Note: the PDK is modified. The flow below ran on ASAP7 with modified .lib files, in which the cells' delays, pin capacitances and power were randomly rescaled. The results are therefore not those of the original ASAP7. The other PDK files (.lef, .gds, wire RC) are unchanged.

### src/rtl/regfile_pkg.sv
// Shared types and helpers for the scoreboarded register file.
// Optional same-cycle read bypass is enabled with REGFILE_BYPASS_EN.
package regfile_pkg;

  typedef enum logic [1:0] {
    PC_INC   = 2'b00,
    PC_START = 2'b01,
    PC_DP    = 2'b11
  } pc_sel_t;

  function automatic int reg_pc_idx(input int num_regs);
    return num_regs - 1;
  endfunction

endpackage

### src/rtl/regfile_sb_pc.sv
// Program counter: start/branch load or increment with wrap.
// Instantiated by regfile_sb (REGFILE_BYPASS_EN does not affect this unit).
module pc_unit
  import regfile_pkg::*;
#(
  parameter int PC_W = 7
) (
  input  logic            clk,
  input  logic            rst_n,
  input  logic [1:0]      sel_pc_i,
  input  logic            load_pc_i,
  input  logic [PC_W-1:0] start_pc_i,
  input  logic [PC_W-1:0] dp_pc_i,
  output logic [PC_W-1:0] pc_o
);

  logic [PC_W-1:0] pc_q;
  logic [PC_W-1:0] pc_d;
  pc_sel_t         sel;

  assign sel = pc_sel_t'(sel_pc_i);

  always_comb begin
    pc_d = pc_q;
    if (load_pc_i) begin
      unique case (1'b1)
        (sel == PC_START): pc_d = start_pc_i;
        (sel == PC_DP):    pc_d = dp_pc_i;
        default:           pc_d = pc_q + PC_W'(1);
      endcase
    end
  end

  always_ff @(posedge clk or negedge rst_n) begin
    if (!rst_n) begin
      pc_q <= '0;
    end else begin
      pc_q <= pc_d;
    end
  end

  assign pc_o = pc_q;

endmodule

### src/rtl/regfile_sb.sv
// Register file with load scoreboard, PC and status registers.
// Define REGFILE_BYPASS_EN to forward same-cycle writes to read ports.
module regfile_sb
  import regfile_pkg::*;
#(
  parameter  int DATA_W   = 32,
  parameter  int NUM_REGS = 16,
  parameter  int PC_W     = 7,
  parameter  int NUM_RD   = 4,
  localparam int AW       = $clog2(NUM_REGS)
) (
  input  logic                     clk,
  input  logic                     rst_n,
  input  logic                     w_en1,
  input  logic [AW-1:0]            w_addr1,
  input  logic [DATA_W-1:0]        w_data1,
  input  logic                     w_en_ldr,
  input  logic [AW-1:0]            w_addr_ldr,
  input  logic [DATA_W-1:0]        w_data_ldr,
  input  logic                     issue_ldr,
  input  logic [AW-1:0]            issue_addr,
  input  logic [NUM_RD*AW-1:0]     rd_addr,
  output logic [NUM_RD*DATA_W-1:0] rd_data,
  output logic [NUM_RD-1:0]        rd_busy,
  output logic                     busy_any,
  input  logic [1:0]               sel_pc,
  input  logic                     load_pc,
  input  logic [PC_W-1:0]          start_pc,
  input  logic [PC_W-1:0]          dp_pc,
  output logic [PC_W-1:0]          pc_out,
  input  logic                     en_status,
  input  logic [DATA_W-1:0]        status_in,
  output logic [DATA_W-1:0]        status_out,
  input  logic [AW-1:0]            dbg_addr,
  output logic [DATA_W-1:0]        dbg_data
);

  localparam int            REG_PC_I = reg_pc_idx(NUM_REGS);
  localparam logic [AW-1:0] REG_PC   = AW'(REG_PC_I);

  logic [DATA_W-1:0]   regs_q [NUM_REGS];
  logic [DATA_W-1:0]   regs_d [NUM_REGS];
  logic [NUM_REGS-1:0] busy_q;
  logic [NUM_REGS-1:0] busy_d;
  logic [DATA_W-1:0]   status_q;
  logic [DATA_W-1:0]   status_d;
  logic [PC_W-1:0]     pc;
  logic [DATA_W-1:0]   pc_ext;

  pc_unit #(
    .PC_W(PC_W)
  ) u_pc (
    .clk       (clk),
    .rst_n     (rst_n),
    .sel_pc_i  (sel_pc),
    .load_pc_i (load_pc),
    .start_pc_i(start_pc),
    .dp_pc_i   (dp_pc),
    .pc_o      (pc)
  );

  assign pc_ext = {{(DATA_W-PC_W){1'b0}}, pc};

  // Load write follows the datapath write so it wins a collision;
  // issue follows the clear so back-to-back loads stay busy.
  always_comb begin
    regs_d = regs_q;
    busy_d = busy_q;
    for (int i = 0; i < NUM_REGS; i++) begin
      if (i != REG_PC_I) begin
        if (w_en1 && w_addr1 == AW'(i)) begin
          regs_d[i] = w_data1;
        end
        if (w_en_ldr && w_addr_ldr == AW'(i)) begin
          regs_d[i] = w_data_ldr;
          busy_d[i] = 1'b0;
        end
        if (issue_ldr && issue_addr == AW'(i)) begin
          busy_d[i] = 1'b1;
        end
      end
    end
  end

  always_comb begin
    status_d = status_q;
    if (en_status) begin
      status_d = status_in;
    end
  end

  always_ff @(posedge clk or negedge rst_n) begin
    if (!rst_n) begin
      for (int i = 0; i < NUM_REGS; i++) begin
        regs_q[i] <= '0;
      end
      busy_q   <= '0;
      status_q <= '0;
    end else begin
      for (int i = 0; i < NUM_REGS; i++) begin
        regs_q[i] <= regs_d[i];
      end
      busy_q   <= busy_d;
      status_q <= status_d;
    end
  end

  for (genvar gi = 0; gi < NUM_RD; gi++) begin : g_rd
    logic [AW-1:0]     a;
    logic [DATA_W-1:0] d;
    logic              b;

    assign a = rd_addr[gi*AW +: AW];

    always_comb begin
      d = regs_q[a];
      b = busy_q[a];
      if (a == REG_PC) begin
        d = pc_ext;
        b = 1'b0;
      end
`ifdef REGFILE_BYPASS_EN
      else begin
        if (w_en1 && w_addr1 == a) begin
          d = w_data1;
        end
        if (w_en_ldr && w_addr_ldr == a) begin
          d = w_data_ldr;
          if (!(issue_ldr && issue_addr == a)) begin
            b = 1'b0;
          end
        end
      end
`endif
    end

    assign rd_data[gi*DATA_W +: DATA_W] = d;
    assign rd_busy[gi]                  = b;
  end

  assign busy_any   = |busy_q;
  assign pc_out     = pc;
  assign status_out = status_q;
  assign dbg_data   = (dbg_addr == REG_PC) ? pc_ext : regs_q[dbg_addr];

endmodule

### config.mk
export PLATFORM = asap7
export DESIGN_NAME = regfile_sb
export DESIGN_NICKNAME = d
export VERILOG_FILES = /design/src/rtl/regfile_pkg.sv /design/src/rtl/regfile_sb_pc.sv /design/src/rtl/regfile_sb.sv
export SDC_FILE = /design/constraint.sdc
export NUM_CORES = 2
export LEC_CHECK = 0
export ABC_AREA = 1
export BUFFER_PORTS_ARGS = -buffer_cell BUFx4_ASAP7_75t_R
export CORE_AREA = 0.8 0.8 53.5 53.7
export CORNER = TC
export DETAILED_ROUTE_END_ITERATION = 7
export DIE_AREA = 0 0 54.3 54.5
export PLACE_DENSITY = 0.69
export SLEW_MARGIN = 20
export SYNTH_ARGS = -nofsm -noshare
export SYNTH_HDL_FRONTEND = slang
export SYNTH_SLANG_ARGS = --single-unit
export TC_NLDM_LIB_FILES = /design/modified/asap7sc7p5t_AO_RVT_TT_nldm_211120.lib /design/modified/asap7sc7p5t_INVBUF_RVT_TT_nldm_220122.lib /design/modified/asap7sc7p5t_OA_RVT_TT_nldm_211120.lib /design/modified/asap7sc7p5t_SIMPLE_RVT_TT_nldm_211120.lib /design/modified/asap7sc7p5t_SEQ_RVT_TT_nldm_220123.lib
### constraint.sdc
# times in ps, capacitances in fF
create_clock -name clk -period 550 [get_ports clk]
set_input_delay 82.5 -clock clk [delete_from_list [all_inputs] [get_ports clk]]
set_output_delay 82.5 -clock clk [all_outputs]
set_load 0.5 [all_outputs]
### asap7_excerpts/config.mk
# Some lines of asap7/config.mk
# A value set with ?= is a default, which the design's own settings replace.
export DONT_USE_CELLS          = *x1p*_ASAP7* *xp*_ASAP7*
export DONT_USE_CELLS          += SDF* ICG*
export MIN_ROUTING_LAYER       ?= M2
export MIN_CLK_ROUTING_LAYER   ?= M4
export MAX_ROUTING_LAYER       ?= M7
### asap7_excerpts/tech.lef
# Some lines of asap7/lef/asap7_tech_1x_201209.lef
LAYER M2
  TYPE ROUTING ;
  DIRECTION HORIZONTAL ;
  WIDTH 0.018 ;
  PITCH 0.045 0.036 ;
END M2
LAYER M3
  TYPE ROUTING ;
  DIRECTION VERTICAL ;
  PITCH 0.036 ;
  WIDTH 0.018 ;
END M3
LAYER M4
  TYPE ROUTING ;
  DIRECTION HORIZONTAL ;
  PITCH 0.048 ;
  WIDTH 0.024 ;
END M4
LAYER M5
  TYPE ROUTING ;
  DIRECTION VERTICAL ;
  PITCH 0.048 ;
  WIDTH 0.024 ;
END M5
LAYER M6
  TYPE ROUTING ;
  DIRECTION HORIZONTAL ;
  PITCH 0.064 ;
  WIDTH 0.032 ;
END M6
LAYER M7
  TYPE ROUTING ;
  DIRECTION VERTICAL ;
  PITCH 0.064 ;
  WIDTH 0.032 ;
  TYPE ROUTING ;
  DIRECTION VERTICAL ;
END M7
# Some lines of asap7/lef/asap7sc7p5t_28_R_1x_220121a.lef
SITE asap7sc7p5t
  CLASS CORE ;
  SIZE 0.054 BY 0.270 ;
END asap7sc7p5t
### asap7_excerpts/setRC.tcl
# Some lines of asap7/setRC.tcl
# kohm/um and fF/um, for estimates until the routed wires are extracted.
set_layer_rc -layer M2 -resistance 4.62311E-02 -capacitance 1.84542E-01
set_layer_rc -layer M3 -resistance 3.63251E-02 -capacitance 1.53955E-01
set_layer_rc -layer M4 -resistance 2.03083E-02 -capacitance 1.89434E-01
set_layer_rc -layer M5 -resistance 1.93005E-02 -capacitance 1.71593E-01
set_layer_rc -layer M6 -resistance 1.18619E-02 -capacitance 1.76146E-01
set_layer_rc -layer M7 -resistance 1.25311E-02 -capacitance 1.47030E-01
set_wire_rc -signal -resistance 3.23151E-02 -capacitance 1.73323E-01
set_wire_rc -clock -resistance 5.13971E-02 -capacitance 1.44549E-01
### asap7_excerpts/modified/cells.lib
/* modified .lib (not the original values) */
/* Excerpt of the modified library that the flow read. Cells: for some kinds of gate, the type with
   the most total area after synthesis. Some cells of the worst setup path after layout are
   included. Some of that path's arcs have their delay table, with only the index points near the
   path's slews and loads. Further tables are examples, with their first few index points only.
   Units and nominal conditions, the same in each file, are given once. Everything else is left out.
   */
/* /design/modified/asap7sc7p5t_AO_RVT_TT_nldm_211120.lib (modified) */
library (asap7sc7p5t_AO_RVT_TT_nldm_211120) {
  delay_model : table_lookup;
  capacitive_load_unit (1,ff);
  leakage_power_unit : "1pW";
  time_unit : "1ps";
  voltage_unit : "1V";
  nom_voltage : 0.7;
  lu_table_template (delay_template_7x7_x1) {
    variable_1 : input_net_transition;
    variable_2 : total_output_net_capacitance;
  }
  cell (AO21x1_ASAP7_75t_R) {
    area : 0.08748;
    pin (Y) {
      direction : output;
      function : "(A1 * A2) + (B)";
      max_capacitance : 46.08;
      timing () {
        related_pin : "A2";
        timing_sense : positive_unate;
        timing_type : combinational;
        cell_fall (delay_template_7x7_x1) {
          index_1 ("80, 160, 320");
          index_2 ("0.72, 1.44, 2.88");
          values ( \
            "29.8644, 32.6242, 37.2751", \
            "37.9142, 40.8755, 45.6662", \
            "49.146, 52.5235, 57.7528" \
          );
        }
      }
    }
    pin (A1) {
      direction : input;
      capacitance : 0.505983;
    }
    pin (A2) {
      direction : input;
      capacitance : 0.518718;
    }
    pin (B) {
      direction : input;
      capacitance : 0.519371;
    }
  }
  cell (AOI21x1_ASAP7_75t_R) {
    area : 0.11664;
    leakage_power () {
      value : 109.185;
    }
    pin (Y) {
      direction : output;
      function : "(!A1 * !B) + (!A2 * !B)";
      max_capacitance : 23.04;
    }
    pin (A1) {
      direction : input;
      capacitance : 1.01239;
    }
    pin (A2) {
      direction : input;
      capacitance : 0.876593;
    }
    pin (B) {
      direction : input;
      capacitance : 1.03228;
    }
  }
}
/* /design/modified/asap7sc7p5t_INVBUF_RVT_TT_nldm_220122.lib (modified) */
library (asap7sc7p5t_INVBUF_RVT_TT_nldm_211120) {
  lu_table_template (delay_template_7x7_x1) {
    variable_1 : input_net_transition;
    variable_2 : total_output_net_capacitance;
  }
  cell (BUFx10_ASAP7_75t_R) {
    area : 0.20412;
    pin (Y) {
      direction : output;
      function : "A";
      max_capacitance : 368.64;
      timing () {
        related_pin : "A";
        timing_sense : positive_unate;
        timing_type : combinational;
        cell_fall (delay_template_7x7_x1) {
          index_1 ("5, 10");
          index_2 ("92.16, 184.32");
          values ( \
            "45.2209, 71.2742", \
            "46.7522, 72.8235" \
          );
        }
      }
    }
    pin (A) {
      direction : input;
      capacitance : 1.03797;
    }
  }
  cell (BUFx2_ASAP7_75t_R) {
    area : 0.0729;
    leakage_power () {
      value : 199.182;
    }
    pin (Y) {
      direction : output;
      function : "A";
      max_capacitance : 92.16;
    }
    pin (A) {
      direction : input;
      capacitance : 0.45948;
    }
  }
  cell (BUFx4_ASAP7_75t_R) {
    area : 0.10206;
    pin (Y) {
      direction : output;
      function : "A";
      max_capacitance : 184.32;
      timing () {
        related_pin : "A";
        timing_sense : positive_unate;
        timing_type : combinational;
        cell_rise (delay_template_7x7_x1) {
          index_1 ("20, 40");
          index_2 ("2.88, 5.76");
          values ( \
            "24.3408, 27.5397", \
            "29.9129, 33.1123" \
          );
        }
      }
    }
    pin (A) {
      direction : input;
      capacitance : 0.463326;
    }
  }
  cell (BUFx6f_ASAP7_75t_R) {
    area : 0.1458;
    pin (Y) {
      direction : output;
      function : "A";
      max_capacitance : 184.32;
      timing () {
        related_pin : "A";
        timing_sense : positive_unate;
        timing_type : combinational;
        cell_fall (delay_template_7x7_x1) {
          index_1 ("80, 160, 320");
          index_2 ("46.08, 92.16, 184.32");
          values ( \
            "52.0665, 73.3228, 115.708", \
            "62.4081, 83.6777, 126.179", \
            "77.0002, 98.0792, 140.28" \
          );
        }
      }
    }
    pin (A) {
      direction : input;
      capacitance : 1.03447;
    }
  }
  cell (INVx1_ASAP7_75t_R) {
    area : 0.04374;
    leakage_power () {
      value : 82.8773;
    }
    pin (Y) {
      direction : output;
      function : "!A";
      max_capacitance : 46.08;
      timing () {
        related_pin : "A";
        timing_sense : negative_unate;
        timing_type : combinational;
        cell_rise (delay_template_7x7_x1) {
          index_1 ("5, 10");
          index_2 ("0.72, 1.44, 2.88");
          values ( \
            "6.97622, 9.93966, 15.7313", \
            "8.78635, 11.7321, 17.486" \
          );
        }
      }
    }
    pin (A) {
      direction : input;
      capacitance : 0.632327;
    }
  }
}
/* /design/modified/asap7sc7p5t_OA_RVT_TT_nldm_211120.lib (modified) */
library (asap7sc7p5t_OA_RVT_TT_nldm_211120) {
  lu_table_template (delay_template_7x7_x1) {
    variable_1 : input_net_transition;
    variable_2 : total_output_net_capacitance;
  }
  power_lut_template (power_template_7x7_x1) {
    variable_1 : input_transition_time;
    variable_2 : total_output_net_capacitance;
  }
  cell (OAI21x1_ASAP7_75t_R) {
    area : 0.11664;
    leakage_power () {
      value : 221.334;
    }
    pin (Y) {
      direction : output;
      function : "(!A1 * !A2) + (!B)";
      max_capacitance : 46.08;
      timing () {
        related_pin : "A2";
        timing_sense : negative_unate;
        timing_type : combinational;
        cell_rise (delay_template_7x7_x1) {
          index_1 ("5, 10, 20");
          index_2 ("1.44, 2.88");
          values ( \
            "10.403, 14.8493", \
            "11.4826, 15.9447", \
            "13.5949, 18.0563" \
          );
        }
      }
      internal_power () {
        related_pin : "B";
        when : "(!A1 * A2)";
        rise_power (power_template_7x7_x1) {
          index_1 ("5, 10, 20");
          index_2 ("0.72, 1.44, 2.88");
          values ( \
            "0.544026, 0.549869, 0.559258", \
            "0.528179, 0.538762, 0.542608", \
            "0.521293, 0.524386, 0.536586" \
          );
        }
      }
    }
    pin (A1) {
      direction : input;
      capacitance : 0.94554;
    }
    pin (A2) {
      direction : input;
      capacitance : 0.809622;
    }
    pin (B) {
      direction : input;
      capacitance : 1.06309;
    }
  }
}
/* /design/modified/asap7sc7p5t_SIMPLE_RVT_TT_nldm_211120.lib (modified) */
library (asap7sc7p5t_SIMPLE_RVT_TT_nldm_211120) {
  lu_table_template (delay_template_7x7_x1) {
    variable_1 : input_net_transition;
    variable_2 : total_output_net_capacitance;
  }
  power_lut_template (power_template_7x7_x1) {
    variable_1 : input_transition_time;
    variable_2 : total_output_net_capacitance;
  }
  cell (AND2x2_ASAP7_75t_R) {
    area : 0.08748;
    leakage_power () {
      value : 134.807;
    }
    pin (Y) {
      direction : output;
      function : "(A * B)";
      max_capacitance : 92.16;
      timing () {
        related_pin : "A";
        timing_sense : positive_unate;
        timing_type : combinational;
        cell_rise (delay_template_7x7_x1) {
          index_1 ("5, 10");
          index_2 ("1.44, 2.88, 5.76");
          values ( \
            "17.267, 20.451, 25.983", \
            "18.3433, 21.5178, 27.071" \
          );
        }
      }
    }
    pin (A) {
      direction : input;
      capacitance : 0.44466;
    }
    pin (B) {
      direction : input;
      capacitance : 0.484216;
    }
  }
  cell (NAND2x1_ASAP7_75t_R) {
    area : 0.08748;
    leakage_power () {
      value : 158.75;
    }
    pin (Y) {
      direction : output;
      function : "(!A) + (!B)";
      max_capacitance : 46.08;
      timing () {
        related_pin : "A";
        timing_sense : negative_unate;
        timing_type : combinational;
        cell_rise (delay_template_7x7_x1) {
          index_1 ("5, 10");
          index_2 ("0.72, 1.44, 2.88");
          values ( \
            "5.91495, 7.60454, 10.9", \
            "6.89272, 8.63778, 11.9222" \
          );
        }
      }
    }
    pin (A) {
      direction : input;
      capacitance : 1.14861;
    }
    pin (B) {
      direction : input;
      capacitance : 1.14878;
    }
  }
  cell (NOR2x1_ASAP7_75t_R) {
    area : 0.08748;
    leakage_power () {
      value : 67.2915;
    }
    pin (Y) {
      direction : output;
      function : "(!A * !B)";
      max_capacitance : 46.08;
      timing () {
        related_pin : "B";
        timing_sense : negative_unate;
        timing_type : combinational;
        cell_fall (delay_template_7x7_x1) {
          index_1 ("20, 40, 80");
          index_2 ("0.72, 1.44");
          values ( \
            "6.89244, 8.75212", \
            "9.0142, 11.5489", \
            "11.9112, 15.3167" \
          );
        }
      }
      internal_power () {
        related_pin : "B";
        rise_power (power_template_7x7_x1) {
          index_1 ("5, 10, 20");
          index_2 ("0.72, 1.44");
          values ( \
            "0.289663, 0.29534", \
            "0.280479, 0.289215", \
            "0.274174, 0.278828" \
          );
        }
      }
    }
    pin (A) {
      direction : input;
      capacitance : 0.931265;
    }
    pin (B) {
      direction : input;
      capacitance : 0.945977;
    }
  }
  cell (TIEHIx1_ASAP7_75t_R) {
    area : 0.04374;
    leakage_power () {
      value : 1.54323;
    }
    pin (H) {
      direction : output;
      function : "1";
    }
  }
}
/* /design/modified/asap7sc7p5t_SEQ_RVT_TT_nldm_220123.lib (modified) */
library (asap7sc7p5t_SEQ_RVT_TT_nldm_220123) {
  lu_table_template (delay_template_7x7) {
    variable_1 : input_net_transition;
    variable_2 : total_output_net_capacitance;
  }
  power_lut_template (passive_power_template_7x1) {
    variable_1 : input_transition_time;
  }
  cell (DFFASRHQNx1_ASAP7_75t_R) {
    area : 0.37908;
    leakage_power () {
      value : 372.236;
    }
    pin (QN) {
      direction : output;
      function : "IQN";
      max_capacitance : 46.08;
      timing () {
        related_pin : "CLK";
        timing_sense : non_unate;
        timing_type : rising_edge;
        cell_rise (delay_template_7x7) {
          index_1 ("5, 10");
          index_2 ("0.72, 1.44");
          values ( \
            "32.823, 36.1425", \
            "33.9268, 37.2452" \
          );
        }
      }
    }
    pin (CLK) {
      direction : input;
      capacitance : 0.541592;
      internal_power () {
        when : "(!D * !RESETN * !SETN * !QN)";
        rise_power (passive_power_template_7x1) {
          index_1 ("5, 10, 20");
          values ( \
            "0.461934, 0.456907, 0.448464" \
          );
        }
      }
    }
    pin (D) {
      direction : input;
      capacitance : 0.657164;
    }
    pin (RESETN) {
      direction : input;
      capacitance : 0.865554;
    }
    pin (SETN) {
      direction : input;
      capacitance : 1.26296;
    }
    ff (IQN,IQNN) {
      clear : "!SETN";
      clocked_on : "CLK";
      next_state : "!D";
      preset : "!RESETN";
    }
  }
}
The following results are with the modified .lib, not the original.
======== Use of the excerpt's cells after synthesis ========
cells by type
  cell              number  total area (sq um)
  NOR2x1            3,740   327.175
  DFFASRHQNx1       534     202.429
  OAI21x1           1,061   123.755
  NAND2x1           1,352   118.273
  BUFx2             836     60.944
  INVx1             630     27.556
  AOI21x1           236     27.527
  AO21x1            250     21.870
  AND2x2            109     9.535
  BUFx4             5       0.510
  BUFx6f            3       0.437
  TIEHIx1           1       0.044
  other types (16)  1,254   184.845
  all cells         10,011  1,104.902

======== Worst setup path after layout, arc by arc ========
Loads are pin plus wire capacitance. Wire resistance can move a delay away from a plain table lookup.
launch
  path type ............................... in2out
  arrival at the input port ............... 82.5 ps
arc by arc
  cell     timing arc  edges         wire delay to the input (ps)  slew at the input (ps)  fanout  output load (fF)  cell delay (ps)  output arrival (ps)
  BUFx10   A to Y      fall to fall  0.6                           2.0                     104     133.16            26.8             110.0
  BUFx6f   A to Y      fall to fall  96.9                          306.2                   46      58.66             60.5             267.3
  AO21x1   A2 to Y     fall to fall  65.7                          212.1                   1       1.19              43.5             376.5
  AOI21x1  B to Y      fall to rise  0.1                           14.8                    1       1.10              12.6             389.2
  NOR2x1   B to Y      rise to fall  0.1                           35.6                    1       1.37              10.6             399.9
  OAI21x1  A2 to Y     fall to rise  0.2                           11.0                    1       2.44              14.6             414.7
  BUFx4    A to Y      rise to rise  0.8                           24.5                    1       0.80              23.3             438.7
end of the path
  data arrival time ....................... 438.8 ps
  required time ........................... 467.5 ps
  slack ................................... 28.7 ps

The following results are with the modified .lib, not the original.
==> run_results.csv <==
group,metric,value,unit
power,powerDensity,7250,nW/um^2
sta,rsz0062_at_grt,"false",
layout,utilization,42.0,%
synthesis,synth_top_area_share,29.6,%
layout,fillCellCount,13500,
synthesis,syn_inst,10000,
worst_setup_path,crit_family,"buffers and inverters",
clocking,numCtsBuffers,46,
layout,antennaDiodeCount,0,
sta,worst_slack,28.7,ps
layout,syn2layout_area_growth,5.30,%
synthesis,netlist_area,1100,sq um
route,vias_per_cell,8.72,
worst_setup_path,cp.required,468,ps
synthesis,ys_ff_latch,534,
outcome,violations,"slew limit",
power,total_leakage_power,927,nW
floorplan,pin_count,355,
worst_setup_path,crit_chain,"BUFx10 > BUFx6f > AO21x1 > AOI21x1 > NOR2x1 > OAI21x1 > BUFx4",
route,ant_nets,0,
route,wire_per_inst,4.00,microns
min_path,hold_class,"in2async",
synthesis,synth-adder-area-share,0,%
synthesis,synthSimpleGateAreaFrac,55.9,%
route,drc,0,
sta,period_share,94.8,%
sta,finalSetupTns,0,ps
floorplan,core_region_area,2770,sq um
route,drtIter0Drc,1962,
grt,grt_remaining_overflow,0,
synthesis,ys_seq_area_share,18.3,%
synthesis,syn_area_per_cell,0.110,sq um
worst_setup_path,slowest_delay,60,ps
worst_setup_path,crit_buf_inv,3,
floorplan,die_area,2960,sq um
synthesis,synth_cell_types,28,
worst_setup_path,cp_max_fo,104,
clocking,clockBufferDepth,3,
route,vias,94500,
clocking,post-cts-setup-buffer-count,0,
synthesis,yosys_warnings,1,
worst_setup_path,crit_type,"in2out",
sta,layout_min_cycle_time,521,ps
place,place_ws,100,ps
sta,timing.fmax,1920,MHz
layout,register_area,202,sq um
clocking,h-tree-depth,2,
floorplan,core.rowCount,195,
sta,drv_slew,18,
sta,fin_skew,0.834,ps
grt,grt_pass1_wl,57800,microns
floorplan,fp.dieW,54.3,microns
worst_setup_path,startpoint,"rd_addr[12]",
worst_setup_path,arrival,439,ps
synthesis,ys.flop_type,"DFFASRHQNx1",
synthesis,yosys-top-cells-count,"NOR2x1 (3740), NAND2x1 (1352), OAI21x1 (1061)",
sta,tightest_slew,334,ps
synthesis,yosys.area_share.xor_xnor,0,%
outcome,status,"finished with violations",
synthesis,synth_most_common_cell,"NOR2x1",
sta,final_hold_viol_count,0,
worst_setup_path,cp_slowest_cell,"BUFx6f",
power,finalPower,8.43,mW
clocking,cts_resized,0,
synthesis,synth_comb_area_leader,"simple AND/OR/NAND/NOR gates",
layout,multi_input_area,796,sq um
floorplan,start_util,39.9,%
layout,layout.nets,10400,
clocking,postCtsHoldBufs,0,
synthesis,synth_top_cell_by_area,"NOR2x1",
power,ir_drop,5.65,mV
place,dpl_cell_area,1140,sq um
layout,drive_above_1_share,8.72,%
grt,grt_util_all_layers,16.9,%
place,port_buffers,354,
route,routed_wl,43300,microns
run,maxCapViolations,0,
place,dp_hpwl,28100,microns
grt,grt_pass1_vias,79200,
clocking,clk_latency,80,ps
synthesis,synth_compound_area_share,16.1,%
sta,slew_headroom,-4.24,%
clocking,clkTransAtPathRegs,11,ps
clocking,cts_tree,"done",
place,gp_congestion,0.638,
layout,stdcell_area,1160,sq um
clocking,clock-sinks,534,
route,drt-pass1-iter-count,6,
worst_setup_path,endpoint_kind,"output pin",
worst_setup_path,cp-start-kind,"input pin",
synthesis,async_flop_share,100,%
clocking,root_buffer,"BUFx16f",
grt,grt_max_degree,105,
worst_setup_path,rr_startpoint,"u_pc.pc_o[2]$_DFFE_PN0P_",
sta,setup_viol,0,
floorplan,die_h,54.5,microns
synthesis,yosys-top-cells-area,"NOR2x1 (30%), DFFASRHQNx1 (18%), OAI21x1 (11%), NAND2x1 (11%), NOR3x1 (7.8%)",
## where the power goes
group	internal [mW]	total (mW)	switching [mW]
Clock	1.73	2.33	0.597
Combinational	1.43	3.34	1.91
Sequential	2.27	2.77	0.494
## cell type report
| class | count | area share [%] |
|---|---|---|
| clock buffers | 63 | 2.04 |
| clock inverters | 20 | 0.249 |
| multi-input cells | 7812 | 68.4 |
| flip-flops and latches | 534 | 17.4 |
| tie cells | 534 | 2.01 |
| well taps | 587 | 1.47 |
| repair buffers | 633 | 5.86 |
| inverters | 654 | 2.55 |
## per-stage QoR
| step | std cells | hold WS [ps] |
|---|---|---|
| floorplan | 10500 | 48.1 |
| global placement | 10800 | 45.9 |
| detailed placement | 10800 | 46.7 |
| CTS | 10800 | 4.08 |
| global route | 10800 | 8.15 |
| finish | 10800 | 12.8 |
## worst register-to-register path: stages, from the launching register on
cell         delay (ps)
DFFASRHQNx1          54
INVx1                46
AND2x2               30
OAI21x1               9
NOR2x1                7
NOR2x1                6
NOR2x1                5
## logic make-up after synthesis
| family | after synthesis |
|---|---|
| DFF | 534 |
| AOI/OAI and AO/OA | 1589 |
| other | 1 |
| buffers and inverters | 1664 |
| and+or+nand+nor | 6223 |
## state kept, by name, summed over array words and instances (netlist names)
register    flops
regs_q        480
status_out     32
busy_q         15
u_pc.pc_o       7
## metal layers
metal | track usage (%) | routed length, microns | vias to the layer above
M1 | - | - | 30900
M5 | 5.80 | 2480 | 141
M4 | 9.49 | 9290 | 1639
M7 | 0.208 | 97 | -
M2 | 34.9 | 11800 | 50900
M6 | 0.192 | 148 | 31
M3 | 32.6 | 19500 | 10800
## cells in the final DEF, fill, tap and decap left out, types with 15 or more instances in the layout
cell type	count
AND2x2	109
AO21x1	250
AOI21x1	236
BUFx24	45
BUFx3	168
BUFx4	348
BUFx6f	108
DFFASRHQNx1	534
INVx1	618
INVx2	19
INVx3	15
NAND2x1	1352
NAND3x1	468
NOR2x1	3740
NOR3x1	537
OA21x2	25
OAI21x1	1061
TIEHIx1	534
## final timing paths
check	to	depth (start not counted)	slack (ps)
hold / removal	regs_q[312]$_DFFE_PN0P_	1	13
hold reg to reg	u_pc.pc_o[1]$_DFFE_PN0P_	1	47
max in group asynchronous	status_out[7]$_DFFE_PN0P_	4	305
setup reg to reg	u_pc.pc_o[3]$_DFFE_PN0P_	6	383
setup / recovery	rd_data[109]	7	29
min in group clk	status_out[13]$_DFFE_PN0P_	2	26
(Power assumes the default switching activity.)
